--- config.mk ---
export PLATFORM = asap7
export DESIGN_NAME = apb_controller_flat
export DESIGN_NICKNAME = d
export VERILOG_FILES = /design/src/rtl/apb_pkg.sv /design/src/rtl/apb_controller_if.sv /design/src/rtl/apb_addr_decode.sv /design/src/rtl/apb_controller.sv /design/src/flat_wrapper.sv
export SDC_FILE = /design/constraint.sdc
export NUM_CORES = 1
export LEC_CHECK = 0
export BUFFER_PORTS_ARGS = -buffer_cell BUFx2_ASAP7_75t_R
export CORE_ASPECT_RATIO = 1.75
export CORE_UTILIZATION = 54
export CORNER = BC
export CTS_CLUSTER_SIZE = 28
export DETAILED_ROUTE_END_ITERATION = 8
export GPL_TIMING_DRIVEN = 1
export PLACE_DENSITY_LB_ADDON = 0.3
export REMOVE_ABC_BUFFERS = 1
export SLEW_MARGIN = 10
export SYNTH_ARGS = -nofsm -noshare
export SYNTH_HDL_FRONTEND = slang
export SYNTH_SLANG_ARGS = --single-unit
--- constraint.sdc ---
# times in ps, capacitances in fF
create_clock -name Hclk -period 250 [get_ports Hclk]
set_clock_uncertainty 10 [all_clocks]
set_input_delay 12.5 -clock Hclk [delete_from_list [all_inputs] [get_ports Hclk]]
set_output_delay 12.5 -clock Hclk [all_outputs]
set_load 2 [all_outputs]
--- src/rtl/apb_pkg.sv ---
// Shared types and constants for the APB controller slice: FSM state
// encoding, the three slave address windows, their one-hot select codes
// and the ACCESS wait-state timeout used when APB_PREADY_EN is defined.
package apb_pkg;

    typedef enum logic [1:0] {
        ST_IDLE,
        ST_SETUP,
        ST_ACCESS,
        ST_RESP
    } apb_state_e;

    // Each slave owns a 64 MiB window starting at 0x8000_0000.
    localparam logic [31:0] SLV0_BASE  = 32'h8000_0000;
    localparam logic [31:0] SLV0_LIMIT = 32'h83FF_FFFF;
    localparam logic [31:0] SLV1_BASE  = 32'h8400_0000;
    localparam logic [31:0] SLV1_LIMIT = 32'h87FF_FFFF;
    localparam logic [31:0] SLV2_BASE  = 32'h8800_0000;
    localparam logic [31:0] SLV2_LIMIT = 32'h8BFF_FFFF;

    localparam logic [2:0] PSEL_NONE = 3'b000;
    localparam logic [2:0] PSEL_SLV0 = 3'b001;
    localparam logic [2:0] PSEL_SLV1 = 3'b010;
    localparam logic [2:0] PSEL_SLV2 = 3'b100;

    // Number of Pready=0 ACCESS cycles tolerated before the transfer aborts.
    localparam int unsigned TIMEOUT_LIMIT = 16;

endpackage

--- src/rtl/apb_controller_if.sv ---
// Bus bundle for apb_controller: request/response handshake on the host
// side and the APB master signals on the slave side. The Pready signal is
// present only when APB_PREADY_EN is defined.
interface apb_controller_if;

    // Host request / response
    logic        req_valid;
    logic        req_write;
    logic [31:0] req_addr;
    logic [31:0] req_wdata;
    logic        req_ready;
    logic        rsp_valid;
    logic [31:0] rsp_rdata;
    logic        rsp_err;

    // APB master side
    logic        Pwrite;
    logic        Penable;
    logic [2:0]  Pselx;
    logic [31:0] Paddr;
    logic [31:0] Pwdata;
    logic [31:0] Prdata;
`ifdef APB_PREADY_EN
    logic        Pready;
`endif

    // Controller view
    modport master (
`ifdef APB_PREADY_EN
        input  Pready,
`endif
        input  req_valid, req_write, req_addr, req_wdata, Prdata,
        output req_ready, rsp_valid, rsp_rdata, rsp_err,
        output Pwrite, Penable, Pselx, Paddr, Pwdata
    );

    // Environment view: the host plus the downstream APB slave
    modport slave (
`ifdef APB_PREADY_EN
        output Pready,
`endif
        output req_valid, req_write, req_addr, req_wdata, Prdata,
        input  req_ready, rsp_valid, rsp_rdata, rsp_err,
        input  Pwrite, Penable, Pselx, Paddr, Pwdata
    );

endinterface

--- src/rtl/apb_addr_decode.sv ---
// Combinational address decoder: maps a request address onto one of the
// three slave windows and reports whether any window matched.
module apb_addr_decode
    import apb_pkg::*;
(
    input  logic [31:0] addr,
    output logic [2:0]  pselx,
    output logic        hit
);

    // Window compare against the package base/limit constants.
    always_comb begin
        // NOTE: every output gets a default before the ifs so no latch is inferred.
        pselx = PSEL_NONE;
        if (addr >= SLV0_BASE && addr <= SLV0_LIMIT) begin
            pselx = PSEL_SLV0;
        end else if (addr >= SLV1_BASE && addr <= SLV1_LIMIT) begin
            pselx = PSEL_SLV1;
        end else if (addr >= SLV2_BASE && addr <= SLV2_LIMIT) begin
            pselx = PSEL_SLV2;
        end
        hit = (pselx != PSEL_NONE);
    end

endmodule

--- src/rtl/apb_controller.sv ---
// APB master controller: accepts one host request at a time, decodes the
// address, runs a SETUP/ACCESS transfer on a hit and returns a one-cycle
// response pulse. Optional feature macro: APB_PREADY_EN adds the Pready
// input, ACCESS wait states and a 16-cycle timeout that reports rsp_err.
module apb_controller
    import apb_pkg::*;
(
    input  logic             Hclk,
    input  logic             Hresetn,
    apb_controller_if.master bus
);

    apb_state_e  state_q, state_d;
    logic [2:0]  pselx_q, pselx_d;
    logic        penable_q, penable_d;
    logic        pwrite_q, pwrite_d;
    logic [31:0] paddr_q, paddr_d;
    logic [31:0] pwdata_q, pwdata_d;
    logic        rsp_valid_q, rsp_valid_d;
    logic [31:0] rsp_rdata_q, rsp_rdata_d;
    logic        rsp_err_q, rsp_err_d;
    logic        req_ready_q, req_ready_d;

    logic [2:0]  dec_pselx;
    logic        dec_hit;

`ifdef APB_PREADY_EN
    localparam logic [3:0] WAIT_LAST = 4'(TIMEOUT_LIMIT - 1);
    logic [3:0]  wait_cnt_q, wait_cnt_d;
`endif

    apb_addr_decode u_decode (
        .addr  (bus.req_addr),
        .pselx (dec_pselx),
        .hit   (dec_hit)
    );

    // Next-state and next-output computation for the transfer FSM.
    always_comb begin
        state_d     = state_q;
        pselx_d     = pselx_q;
        penable_d   = penable_q;
        pwrite_d    = pwrite_q;
        paddr_d     = paddr_q;
        pwdata_d    = pwdata_q;
        rsp_valid_d = 1'b0;
        rsp_rdata_d = rsp_rdata_q;
        rsp_err_d   = rsp_err_q;
`ifdef APB_PREADY_EN
        wait_cnt_d  = wait_cnt_q;
`endif

        unique case (state_q)
            ST_IDLE: begin
                if (bus.req_valid) begin
                    pwrite_d = bus.req_write;
                    paddr_d  = bus.req_addr;
                    pwdata_d = bus.req_wdata;
                    if (dec_hit) begin
                        state_d   = ST_SETUP;
                        pselx_d   = dec_pselx;
                        penable_d = 1'b0;
`ifdef APB_PREADY_EN
                        wait_cnt_d = '0;
`endif
                    end else begin
                        // Decode miss: answer immediately, never touch the bus.
                        state_d     = ST_RESP;
                        rsp_valid_d = 1'b1;
                        rsp_err_d   = 1'b1;
                        rsp_rdata_d = '0;
                    end
                end
            end

            ST_SETUP: begin
                state_d   = ST_ACCESS;
                penable_d = 1'b1;
            end

            ST_ACCESS: begin
`ifdef APB_PREADY_EN
                if (bus.Pready) begin
                    state_d     = ST_RESP;
                    pselx_d     = PSEL_NONE;
                    penable_d   = 1'b0;
                    rsp_valid_d = 1'b1;
                    rsp_err_d   = 1'b0;
                    rsp_rdata_d = pwrite_q ? 32'h0 : bus.Prdata;
                end else if (wait_cnt_q == WAIT_LAST) begin
                    // Slave stalled for the full timeout window: abort.
                    state_d     = ST_RESP;
                    pselx_d     = PSEL_NONE;
                    penable_d   = 1'b0;
                    rsp_valid_d = 1'b1;
                    rsp_err_d   = 1'b1;
                    rsp_rdata_d = '0;
                end else begin
                    wait_cnt_d = wait_cnt_q + 4'd1;
                end
`else
                state_d     = ST_RESP;
                pselx_d     = PSEL_NONE;
                penable_d   = 1'b0;
                rsp_valid_d = 1'b1;
                rsp_err_d   = 1'b0;
                rsp_rdata_d = pwrite_q ? 32'h0 : bus.Prdata;
`endif
            end

            ST_RESP: begin
                state_d = ST_IDLE;
            end

            default: begin
                state_d = ST_IDLE;
            end
        endcase

        // Registered so req_ready is a clean flop output, high only in IDLE.
        req_ready_d = (state_d == ST_IDLE);
    end

    // State and output registers; reset drops any transfer in flight.
    always_ff @(posedge Hclk or negedge Hresetn) begin
        if (!Hresetn) begin
            // NOTE: every flop here is control or a bus-visible output, so all get a reset value.
            state_q     <= ST_IDLE;
            pselx_q     <= PSEL_NONE;
            penable_q   <= 1'b0;
            pwrite_q    <= 1'b0;
            paddr_q     <= '0;
            pwdata_q    <= '0;
            rsp_valid_q <= 1'b0;
            rsp_rdata_q <= '0;
            rsp_err_q   <= 1'b0;
            req_ready_q <= 1'b1;
`ifdef APB_PREADY_EN
            wait_cnt_q  <= '0;
`endif
        end else begin
            // NOTE: non-blocking so every flop samples the pre-edge values.
            state_q     <= state_d;
            pselx_q     <= pselx_d;
            penable_q   <= penable_d;
            pwrite_q    <= pwrite_d;
            paddr_q     <= paddr_d;
            pwdata_q    <= pwdata_d;
            rsp_valid_q <= rsp_valid_d;
            rsp_rdata_q <= rsp_rdata_d;
            rsp_err_q   <= rsp_err_d;
            req_ready_q <= req_ready_d;
`ifdef APB_PREADY_EN
            wait_cnt_q  <= wait_cnt_d;
`endif
        end
    end

    assign bus.req_ready = req_ready_q;
    assign bus.rsp_valid = rsp_valid_q;
    assign bus.rsp_rdata = rsp_rdata_q;
    assign bus.rsp_err   = rsp_err_q;
    assign bus.Pselx     = pselx_q;
    assign bus.Penable   = penable_q;
    assign bus.Pwrite    = pwrite_q;
    assign bus.Paddr     = paddr_q;
    assign bus.Pwdata    = pwdata_q;

endmodule

--- src/flat_wrapper.sv ---
// flat-port wrapper written by rule: the top's interface ports become plain ports
module apb_controller_flat import apb_pkg::*;
  (Hclk, Hresetn, bus_req_valid, bus_req_write, bus_req_addr, bus_req_wdata, bus_Prdata, bus_req_ready, bus_rsp_valid, bus_rsp_rdata, bus_rsp_err, bus_Pwrite, bus_Penable, bus_Pselx, bus_Paddr, bus_Pwdata);
  apb_controller_if bus_i ();
  input  logic Hclk;
  input  logic Hresetn;
  input wire logic [$bits(bus_i.req_valid)-1:0] bus_req_valid;
  input wire logic [$bits(bus_i.req_write)-1:0] bus_req_write;
  input wire logic [$bits(bus_i.req_addr)-1:0] bus_req_addr;
  input wire logic [$bits(bus_i.req_wdata)-1:0] bus_req_wdata;
  input wire logic [$bits(bus_i.Prdata)-1:0] bus_Prdata;
  output wire logic [$bits(bus_i.req_ready)-1:0] bus_req_ready;
  output wire logic [$bits(bus_i.rsp_valid)-1:0] bus_rsp_valid;
  output wire logic [$bits(bus_i.rsp_rdata)-1:0] bus_rsp_rdata;
  output wire logic [$bits(bus_i.rsp_err)-1:0] bus_rsp_err;
  output wire logic [$bits(bus_i.Pwrite)-1:0] bus_Pwrite;
  output wire logic [$bits(bus_i.Penable)-1:0] bus_Penable;
  output wire logic [$bits(bus_i.Pselx)-1:0] bus_Pselx;
  output wire logic [$bits(bus_i.Paddr)-1:0] bus_Paddr;
  output wire logic [$bits(bus_i.Pwdata)-1:0] bus_Pwdata;
  assign bus_i.req_valid = bus_req_valid;
  assign bus_i.req_write = bus_req_write;
  assign bus_i.req_addr = bus_req_addr;
  assign bus_i.req_wdata = bus_req_wdata;
  assign bus_i.Prdata = bus_Prdata;
  assign bus_req_ready = bus_i.req_ready;
  assign bus_rsp_valid = bus_i.rsp_valid;
  assign bus_rsp_rdata = bus_i.rsp_rdata;
  assign bus_rsp_err = bus_i.rsp_err;
  assign bus_Pwrite = bus_i.Pwrite;
  assign bus_Penable = bus_i.Penable;
  assign bus_Pselx = bus_i.Pselx;
  assign bus_Paddr = bus_i.Paddr;
  assign bus_Pwdata = bus_i.Pwdata;
  apb_controller u_core (.Hclk(Hclk), .Hresetn(Hresetn), .bus(bus_i));
endmodule
### Word-level counts from Yosys, hierarchy flattened

Index checks and enable logic that the tools add are counted.

* register bits: 106
* word-level logic and storage cells: 56
* input bits: 100

* eq/ne operators: 6
* reductions and logical operators: 12
* mux-type cells: 22
* magnitude comparators: 6

Operators by type and width (count)
* $ge 32x32->1 const B: 3
* $le 32x32->1 const B: 3
* $mux 32: 3
* $pmux 32 s2: 1
* $mux 3: 5
* $reduce_and 3->1: 3
* $pmux 2 s4: 1
* $mux 1: 6
* $pmux 3 s2: 1
* $reduce_bool 3->1: 2
* $eq 2x2->1 const B: 2
* $logic_not 2->1: 2
* $mux 2: 2
* $ne 2x2->1 const B: 2
* $pmux 1 s2: 2
* $logic_and 1x1->1: 3
* $pmux 1 s3: 1
* $eq 2x1->1 const B: 1
* $ne 2x1->1 const B: 1
* $reduce_and 2->1: 1
* $reduce_bool 2->1: 1

### Depth between registers and ports, before layout

Gate-level depths: netlist of run 1.

* depth after elaboration: 10
* mapped depth: 6
* gate-level depth less buffers: 4

### Modules after synthesis

A second synthesis of run 1 with hierarchy kept.

* cell total of the unflattened synthesis: 435
* area, all modules: 66.981 um2

Modules (own cells, without submodules)
* apb_controller: instances 1, cells an instance 426, sequential area each 40.182 um2, area each 66.149 um2
* apb_addr_decode: instances 1, cells an instance 9, sequential area each 0.000 um2, area each 0.831 um2

### Worst setup path before layout of run 1

No wires, ideal clock.

* path kind: flip-flop to flip-flop
* from: reg u_core.state_q[1]
* to: reg u_core.paddr_q[0] (netlist: u_core.bus.Paddr[0])
* setup slack: 74.6 ps
* period minus slack after synthesis: 175.4 ps
* stages on the path, launching flop included: 6
* path buffers: 2
* required time: 225.2 ps
* arrival: 150.6 ps
* library setup time: 14.8 ps
* cell sequence: DFFASRHQNx1 -> AND2x2 -> NAND2x1 -> BUFx2 -> BUFx2 -> AO21x1

* longest elaborated chain between the ends: 2

Ends and longest elaborated chain
* from (decl): RTL line apb_controller.sv:13 `apb_state_e state_q, state_d;`
* from (signal assigned): RTL line apb_controller.sv:143 `state_q <= state_d;`
* $logic_not 2->1: RTL line apb_controller.sv:53 `unique case (state_q)`
* $reduce_and 2->1 (no source line)
* to (signal assigned): RTL line apb_controller.sv:147 `paddr_q <= paddr_d;`
* to (decl): RTL line apb_controller.sv:17 `logic [31:0] paddr_q, paddr_d;`

Every way passes these cells.
A chain may end at the register's enable or synchronous reset.

### Worst setup path in the final report of run 1

* from: reg u_core.state_q[0]
* to: reg u_core.rsp_rdata_q[30] (netlist: u_core.bus.rsp_rdata[30])

* longest elaborated chain between the ends: 3
* elaborated cells between the ends (all ways): 7
* classes of those cells: eq/ne (3); mux (1); reduce/logical (3)

Ends and longest elaborated chain
* $logic_not 2->1 or $eq 2x2->1 (tied branches): RTL line apb_controller.sv:53
* $ne 2x2->1 (no source line) or $reduce_bool 2->1 (tied branches)
* $reduce_and 3->1 (no source line)
* to (signal assigned): RTL line apb_controller.sv:150 `rsp_rdata_q <= rsp_rdata_d;`
* to (decl): RTL line apb_controller.sv:20 `logic [31:0] rsp_rdata_q, rsp_rdata_d;`

Parallel ways exist; a longest one is shown, timed or not.

==> metrics.txt, run 1 <==
largest net degree at the start of global routing between 60 and 70; CP Class register to register; CTS root buffer BUFx4; CP required between 200 and 300 ps; mapped cell area roughly 66 um^2; CP max stage cell DFFASRHQNx1; post-DP HPWL 1.147 mm; Die H ~17 um; sequential element share of the synthesized area 0.6081; CP Capture Type register; total CTS buffers 9; fmax between 4 and 5 GHz; post-synth cell types 26; average wire per standard cell approximately 2.1 um; first-pass GRT wire length between 2 and 3 mm; global route total overflow 0; Worst Path Arrival about 270 ps; H-tree levels 3; clk buf depth 2; minimum clock period between 200 and 250 ps; Worst-Skew Late Latency 49 ps; Syn Inst Count between 400 and 500; Ports approximately 200; setup slack at placement roughly 35 ps; area grow syn2layout 66.57%; Cell Area, Placed roughly 87 um^2; Max FO, Critical Path 33; cell with the most instances after synthesis INVx1; final hold vios 1; Design Area, Final between 100 and 150 um^2; Pleak a little over 50 nW; delay-heaviest family, CP compound AO/OA/AOI/OAI gates; Mean Syn Cell Area 0.1530 um^2; vias in the first global route around 6000; TNS Setup 0 ps; CTS tree built; RSZ-0062 raised after global routing no; post-route DRC violation count 0; failing checks negative hold slack; Final ANT Viol Nets 0; worst setup margin 10.92 ps; clock slew at reported path FFs 25 ps; ys async rst share 1.000; share of cells above drive strength 1 0.6049; IO buf count around 200; Power Total around 0.0032 W; YS warnings 1; GR Util All Layers 0.1342; crit path cell chain BUFx3, AND5x2, OA21x2, AO32x2, BUFx2; drt first-iter violations between 200 and 250; normalized max-slew margin 0.4827; DR pass1 iterations 4; Final Cycle Share 0.9563; CP Buf/Inv Count 2; routability cong. 0.5405; WHS -0.07937 ps; main flop type after synthesis DFFASRHQNx1; synth cell count leaders INVx1 (111), DFFASRHQNx1 (106), AO21x1 (67); diode count 0; nets@finish 1125; die width slightly above 10 um; wirelength, routed roughly 2.4 mm; Die ar. 172.3 um^2; MaxCap Viol Count 0; Least-Margin Pin Slew around 170 ps; Yosys reg bits around 110; Via density just over 6; core area between 100 and 150 um^2; Row Count 53; PD cells 28680 mW/mm^2; area share of the leading cell type in the synthesized netlist 0.6081; status finished with violations; Slew Viols, Final 0; initial core utilization 0.5553; worst hold path type input port to register; clk sink count between 100 and 150; Yosys top cell by area DFFASRHQNx1; DR vias 7017; critical path launch point type register; Largest stage delay, worst path 67 ps; PostCTS Resize Cnt 0; maximum vdd drop 8.934 mV; final setup vio count 0; ranking of synthesized cells by area DFFASRHQNx1 (61%), AO21x1 (8.9%), AND2x2 (8.6%)
==> where the power goes <==
part / internal [W] / leakage (nW) / switching, W
combinational: 0.000832 / 38.6 / 0.000815
sequential: 0.000995 / 11.9 / 0.000142
clock: 0.000146 / 1.39 / 0.000226
total: 0.00197 / 51.9 / 0.00118
==> cells in the final DEF (no fill, tap or decap) <==
cell	synthesis	layout
AND2x2	65	65
BUFx8	0	1
AO32x2	29	29
BUFx6f	4	2
INVx5	0	2
DFFASRHQNx1	106	106
NAND2x1	2	2
AO22x1	1	1
BUFx12	0	1
OA21x2	3	3
AO32x1	4	4
OA211x2	2	2
OAI21x1	3	3
AO21x1	67	67
BUFx2	16	495
AND5x2	1	1
TIEHIx1	1	106
OR3x1	1	1
XOR2x2	1	1
NAND2x2	1	1
AOI21x1	1	1
OR5x1	1	1
INVx3	0	2
BUFx4	0	9
BUFx3	1	4
NOR2x1	2	2
AND5x1	2	2
AND3x4	1	1
OR2x2	3	3
INVx1	111	111
INVx4	0	1
==> timing repair <==
action                                 CTS  global route
hold buffers                           172           120
setup endpoints to repair                0             0
endpoints found under the hold margin  134            45
setup buffers                            0             0
==> registers in the layout (all words and copies together), names as in the netlist <==
name                  count
u_core.bus.Paddr         32
u_core.bus.Penable        1
u_core.bus.Pselx          3
u_core.bus.Pwdata        32
u_core.bus.Pwrite         1
u_core.bus.req_ready      1
u_core.bus.rsp_err        1
u_core.bus.rsp_rdata     32
u_core.bus.rsp_valid      1
u_core.state_q            2
==> metrics by stage <==
step,utilization,std cells
finish,0.9249,1136
global route,0.9249,1136
CTS,0.8514,1016
detailed placement,0.7312,828
global placement,0.7312,828
floorplan,-,513
==> cell type report <==
type	count	area (um^2)
sequential	106	40.18
timing repair buffer	501	36.73
multi-input combinational	190	18.81
fill	333	8.938
inverter	111	4.855
tie	106	4.636
tap	106	3.091
clock buffer	11	1.327
clock inverter	5	0.4374
==> worst register-to-register path, delay by kind of cell (launching register included) <==
| family | cells | stage delay (ps) |
|---|---|---|
| AOI/OAI and AO/OA | 2 | 86 |
| buffers and inverters | 2 | 40 |
| and+or+nand+nor | 1 | 24 |
| DFF | 1 | 67 |
==> cells by family after synthesis <==
| group | synth area share |
|---|---|
| AO/OA/AOI/OAI | 0.1706 |
| XOR/XNOR | 0.002427 |
| buffers and inverters | 0.1066 |
| flip-flops | 0.6081 |
| other | 0.0006620 |
| AND/OR/NAND/NOR | 0.1117 |
==> per-layer routing <==
metal	global-route usage	routed length (um)
M7	0	0
M3	0.3034	1309
M4	0.04121	303
M5	0.05456	139
M2	0.2535	609
M6	0	0
==> worst paths after layout <==
check	slack, ps	endpoint	depth (start not counted)	from
worst max-delay path	11	u_core.bus.rsp_rdata[30]	5	u_core.state_q[0]
worst min-delay path	-0.08	u_core.bus.Pwdata[31]	5	bus_req_wdata[31]
worst max register to register	11	u_core.bus.rsp_rdata[30]	5	u_core.state_q[0]
worst min register to register	39	u_core.bus.Paddr[2]	2	u_core.bus.Paddr[2]
max in group asynchronous	163	u_core.bus.req_ready	5	Hresetn
min in group asynchronous	4	u_core.bus.Pwdata[30]	5	Hresetn
Note: power is estimated with default switching activity, not from simulation.
==> run 2, diff against run 1 <==
Settings changed: SYNTH_HIERARCHICAL set to 1, SYNTH_MINIMUM_KEEP_SIZE set to 0.
==> metrics.txt, run 2 <==
status completed; Slew Viols, Final 0; r2r startpoint u_core/state_q[1]; Die H 16.73 um; area grow syn2layout 69.24%; routability cong. about 0.57; Critical path origin u_core/state_q[1]; Sequential Power Share 0.351; worst hold path type input port to register; Die ar. about 170 um^2; CTS root buffer BUFx4; YS warnings 34; R2R setup slack ~14 ps; CP Capture Type register; cell with the most instances after synthesis INVx1; Worst-Skew Late Latency 50 ps; non-filler cells, final around 1200; CTS tree built; post-DP HPWL 1.173 mm; Power Total between 0.003 and 0.004 W; Yosys top cell by area DFFASRHQNx1; Worst Path Arrival 264 ps; diode count 0; initial core utilization 0.5489; RSZ-0062 raised after global routing no; Yosys reg bits 106; area share of the leading cell type in the synthesized netlist 0.5999; most frequent cells in the layout BUFx2 (527), INVx1 (108), DFFASRHQNx1 (106), TIEHIx1 (106), AND2x2 (65); GR Util All Layers 0.1330; Max FO, Critical Path 32; final hold vios 0; RR Endpoint u_core/bus.rsp_rdata[5]; CP required 279 ps; fillers about 310; Syn Inst Count around 440; largest net degree at the start of global routing roughly 50; post-synth cell types 25; H-tree levels 3; commonest non-fill, non-tap cell in the layout BUFx2; dpl cells about 840; MaxCap Viol Count 0; mapped cell area about 67 um^2; drt first-iter violations roughly 240; fmax approximately 4.2 GHz; Via density roughly 6.3; vias in the first global route around 6000; CP Class register to register; first-pass GRT wire length slightly below 3 mm; setup slack at placement 44.89 ps; critical path launch point type register; R2R cell count 4; IO buf count roughly 200; global route total overflow 0; average wire per standard cell ~2.2 um; ys async rst share 1.000; post-route DRC violation count 0; sequential element share of the synthesized area 0.5999; Mean Syn Cell Area ~0.15 um^2; crit path to u_core/bus.rsp_rdata[5]; normalized max-slew margin 0.5528; switching share of power 0.3777; Pleak 54.84 nW; Final Cycle Share 0.9434; CP max stage cell DFFASRHQNx1; Largest stage delay, worst path ~71 ps; synth cell count leaders INVx1 (108), DFFASRHQNx1 (106), AND2x2 (65); clk sink count around 110; Net Sw Power 0.001260 W; share of cells above drive strength 1 0.6386; nets@finish between 1000 and 1500; main flop type after synthesis DFFASRHQNx1; wirelength, routed around 2.6 mm; ranking of synthesized cells by area DFFASRHQNx1 (60%), AND2x2 (8.5%), AO21x2 (7.6%); total CTS buffers 9; Final ANT Viol Nets 0; core area approximately 120 um^2; minimum clock period about 240 ps; # Post-CTS Setup Buffers 0; Row Count 54; Comb pwr share 0.530; Least-Margin Pin Slew around 140 ps; maximum vdd drop between 8 and 9 mV; PD cells between 20000 and 30000 mW/mm^2; crit path cell chain INVx2, NAND2x1, AO32x1, BUFx2; final setup vio count 0; Ports between 200 and 250; Clock power frac 0.119; DR pass1 iterations 4; clock slew at reported path FFs approximately 23 ps; Internal approximately 0.0021 W; die width around 10 um; worst setup margin about 14 ps; clk buf depth 2; DR vias between 7000 and 8000
-- run 2: cell count changes after synthesis, moves of 3 or more --
cell and delta:
BUFx2 -4, AND4x2 +3, BUFx4f -3, BUFx6f +7, INVx1 -3, AO32x2 -29
AO21x1 -47, AO32x1 +28, AO21x2 +50
-- run 2: critical path, delay by kind of cell, from the launching register on --
family / cells / cell delay, ps
AO/OA/AOI/OAI: 1 / 32
buffers and inverters: 2 / 35
flip-flops: 1 / 70
AND/OR/NAND/NOR: 1 / 67
-- run 2: layer usage --
layer | share of wire | GRT usage | up-vias | wire, um
M2 | 0.25 | 0.2580 | 3765 | 659
M5 | 0.061 | 0.05896 | 0 | 160
M6 | 0 | 0 | 0 | 0
M1 | - | - | 2520 | -
M7 | 0 | 0 | - | 0
M4 | 0.14 | 0.04366 | 159 | 361
M3 | 0.55 | 0.2898 | 957 | 1422
-- run 2: how the worst min path moves through the flow --
| stage | from | slack, ps | depth (start not counted) | end |
|---|---|---|---|---|
| 3_5_place_dp | Hresetn | 14 | 1 | u_core/bus.rsp_rdata[11] |
| 4_1_cts | bus_req_wdata[26] | -26 | 3 | u_core/bus.Pwdata[26] |
| 5_1_grt | bus_Prdata[1] | 0.9 | 5 | u_core/bus.rsp_rdata[1] |
| 6_report | bus_Prdata[1] | 3 | 5 | u_core/bus.rsp_rdata[1] |
| 3_3_place_gp | Hresetn | 13 | 1 | u_core/bus.rsp_rdata[11] |
| 2_1_floorplan | Hresetn | -23 | 0 | u_core/bus.req_ready |
-- run 2: final cells by class --
cell class | instances | area [um^2] | share of cell area
tie | 106 | 4.636 | 0.04090
timing repair buffer | 538 | 39.50 | 0.3484
inverter | 110 | 4.870 | 0.04296
multi-input combinational | 192 | 19.14 | 0.1689
clock inverter | 5 | 0.4957 | 0.004373
tap | 108 | 3.149 | 0.02778
sequential | 106 | 40.18 | 0.3545
clock buffer | 11 | 1.385 | 0.01222
-- run 2: power groups by stage --
stage | logic [W] | clock network (W) | registers, W
after global routing | 0.00181 | 0.000406 | 0.00118
after global placement | 0.00139 | 0 | 0.00117
after CTS | 0.00159 | 0.000380 | 0.00115
after floorplan | 0.000924 | 0 | 0.00116
after detailed placement | 0.00141 | 0 | 0.00117
final | 0.00177 | 0.000396 | 0.00117
-- run 2: cells by family after synthesis --
group	Yosys count	share of synthesized area
buf+inv	136	0.1136
compound gates	109	0.1704
flops	106	0.5999
simple gates	83	0.1154
other cells	1	0.0006530
-- run 2: timing repair --
action	in CTS	in global routing
hold buffers	172	152
endpoints found under the hold margin	138	80
resized for setup	0	0
-- run 2: metrics by stage --
step	TNS (ps)	cell area, um^2	hold WS (ps)	util
2_1_floorplan	-977.1	68.83	-23.29	-
3_3_place_gp	0	87.86	13.32	0.7200
3_5_place_dp	0	87.86	14.04	0.7200
4_1_cts	0	102.3	-25.65	0.8381
5_1_grt	0	113.4	0.9445	0.9289
6_report	0	113.4	3.360	0.9289
==> run 3, diff against run 2 <==
Settings changed: CORE_ASPECT_RATIO 1.75 to not set, CTS_CLUSTER_DIAMETER set to 20.
==> metrics.txt, run 3 (synthesis gave the netlist of run 2 again) <==
DR pass1 iterations 4; Design Area, Final around 110 um^2; die width about 13 um; most frequent cells in the layout BUFx2 (517), INVx1 (108), DFFASRHQNx1 (106), TIEHIx1 (106), AND2x2 (65); wirelength, routed 2.470 mm; total CTS buffers 9; switching share of power 0.3719; Final ANT Viol Nets 0; failing checks negative hold slack; share of cells above drive strength 1 0.6320; IO buf count ~200; area grow syn2layout 65.82%; TNS Setup 0 ps; normalized max-slew margin 0.5457; minimum clock period 239.6 ps; Pleak around 54 nW; Slew Viols, Final 0; clk sink count 106; routability cong. 0.5495; clock slew at reported path FFs about 23 ps; global route total overflow 0; post-route DRC violation count 0; vias in the first global route about 6000; nets@finish 1144; CP Class register to register; diode count 0; Ports ~200; # Post-CTS Setup Buffers 0; dpl cells 801; final setup vio count 0; Final Cycle Share 0.9583; WHS -1.086 ps; drt first-iter violations 164; average wire per standard cell around 2.2 um; PostCTS Resize Cnt 0; fmax 4.174 GHz; Net Sw Power between 0.001 and 0.0015 W; Sequential Power Share 0.360; post-DP HPWL between 1 and 1.5 mm; largest net degree at the start of global routing 66; CP required 286 ps; CTS root buffer BUFx4; Worst-Skew Late Latency slightly below 50 ps; core area roughly 120 um^2; fillers around 320; Via density between 6 and 7; Cell Area, Placed around 87 um^2; MaxCap Viol Count 0; Row Count 40; commonest non-fill, non-tap cell in the layout BUFx2; setup slack at placement a little under 40 ps; Clock power frac 0.114; Internal 0.002059 W; worst hold path type input port to register; CTS tree built; Max FO, Critical Path 33; final hold vios 1; critical path launch point type register; final core occ 0.9290; initial core utilization 0.5602; non-filler cells, final 1129; H-tree levels 3; Least-Margin Pin Slew roughly 150 ps; CP Capture Type register; first-pass GRT wire length 3.031 mm; GR Util All Layers 0.1345; maximum vdd drop 19.08 mV; Die ar. between 150 and 200 um^2; DR vias between 7000 and 8000; Worst Path Arrival approximately 280 ps; worst setup margin about 10 ps; clk buf depth 2; RSZ-0062 raised after global routing no; status finished with violations; Die H about 13 um; Comb pwr share 0.526; CTS Hold Bufs between 150 and 200; PD cells around 30000 mW/mm^2
[run 3: cell types whose count changed in the layout (fill, tap and decap cells not counted)]
cell    delta
BUFx2     -10
BUFx3      -9
INVx5      -4
BUFx6f     +2
INVx3      +1
INVx4      +1
[run 3: path summary, 6_finish.rpt]
path,depth (start not counted),slack (ps),endpoint,start
min in group asynchronous,5,6,u_core/state_q[0],Hresetn
max in group asynchronous,5,189,u_core/bus.req_ready,Hresetn
setup / recovery,4,10,u_core/bus.rsp_rdata[31],u_core/state_q[0]
hold reg to reg,1,32,u_core/bus.rsp_err,u_core/bus.rsp_err
hold / removal,5,-1,u_core/bus.rsp_rdata[5],bus_Prdata[5]
setup reg to reg,4,10,u_core/bus.rsp_rdata[31],u_core/state_q[0]
[run 3: critical path, stage by stage (launching register included)]
cell and delay [ps]:
DFFASRHQNx1 77, INVx1 28, OR3x2 60, AO32x1 37, BUFx2 15
[run 3: per-stage QoR]
step | power (W) | hold WS (ps)
6_report | 0.003279 | -1.086
5_1_grt | 0.003351 | -1.961
4_1_cts | 0.003083 | -24.37
3_5_place_dp | 0.002560 | 12.56
3_3_place_gp | 0.002539 | 12.43
2_1_floorplan | 0.002086 | -23.29
[run 3: area by class of cell]
class                           count  area, um^2  share of cell area
Multi-Input combinational cell    192       19.14              0.1724
Tie cell                          106       4.636             0.04174
Clock inverter                      3      0.2479            0.002232
Inverter                          110       4.870             0.04384
Tap cell                           80       2.333             0.02100
Clock buffer                       13       1.531             0.01378
Timing Repair Buffer              519       38.13              0.3433
Sequential cell                   106       40.18              0.3618
[run 3: routing by layer]
layer	track usage	wire, um
M7	0	0
M6	0	0
M5	0.05219	107
M4	0.05605	433
M3	0.2694	1278
M2	0.2861	650
[run 3: power by group through the flow]
stage	Clock (W)	Combinational [W]	Sequential [W]
3_3_place_gp	0	0.00137	0.00117
2_1_floorplan	0	0.000924	0.00116
3_5_place_dp	0	0.00138	0.00118
4_1_cts	0.000365	0.00156	0.00116
5_1_grt	0.000385	0.00177	0.00119
6_report	0.000372	0.00173	0.00118
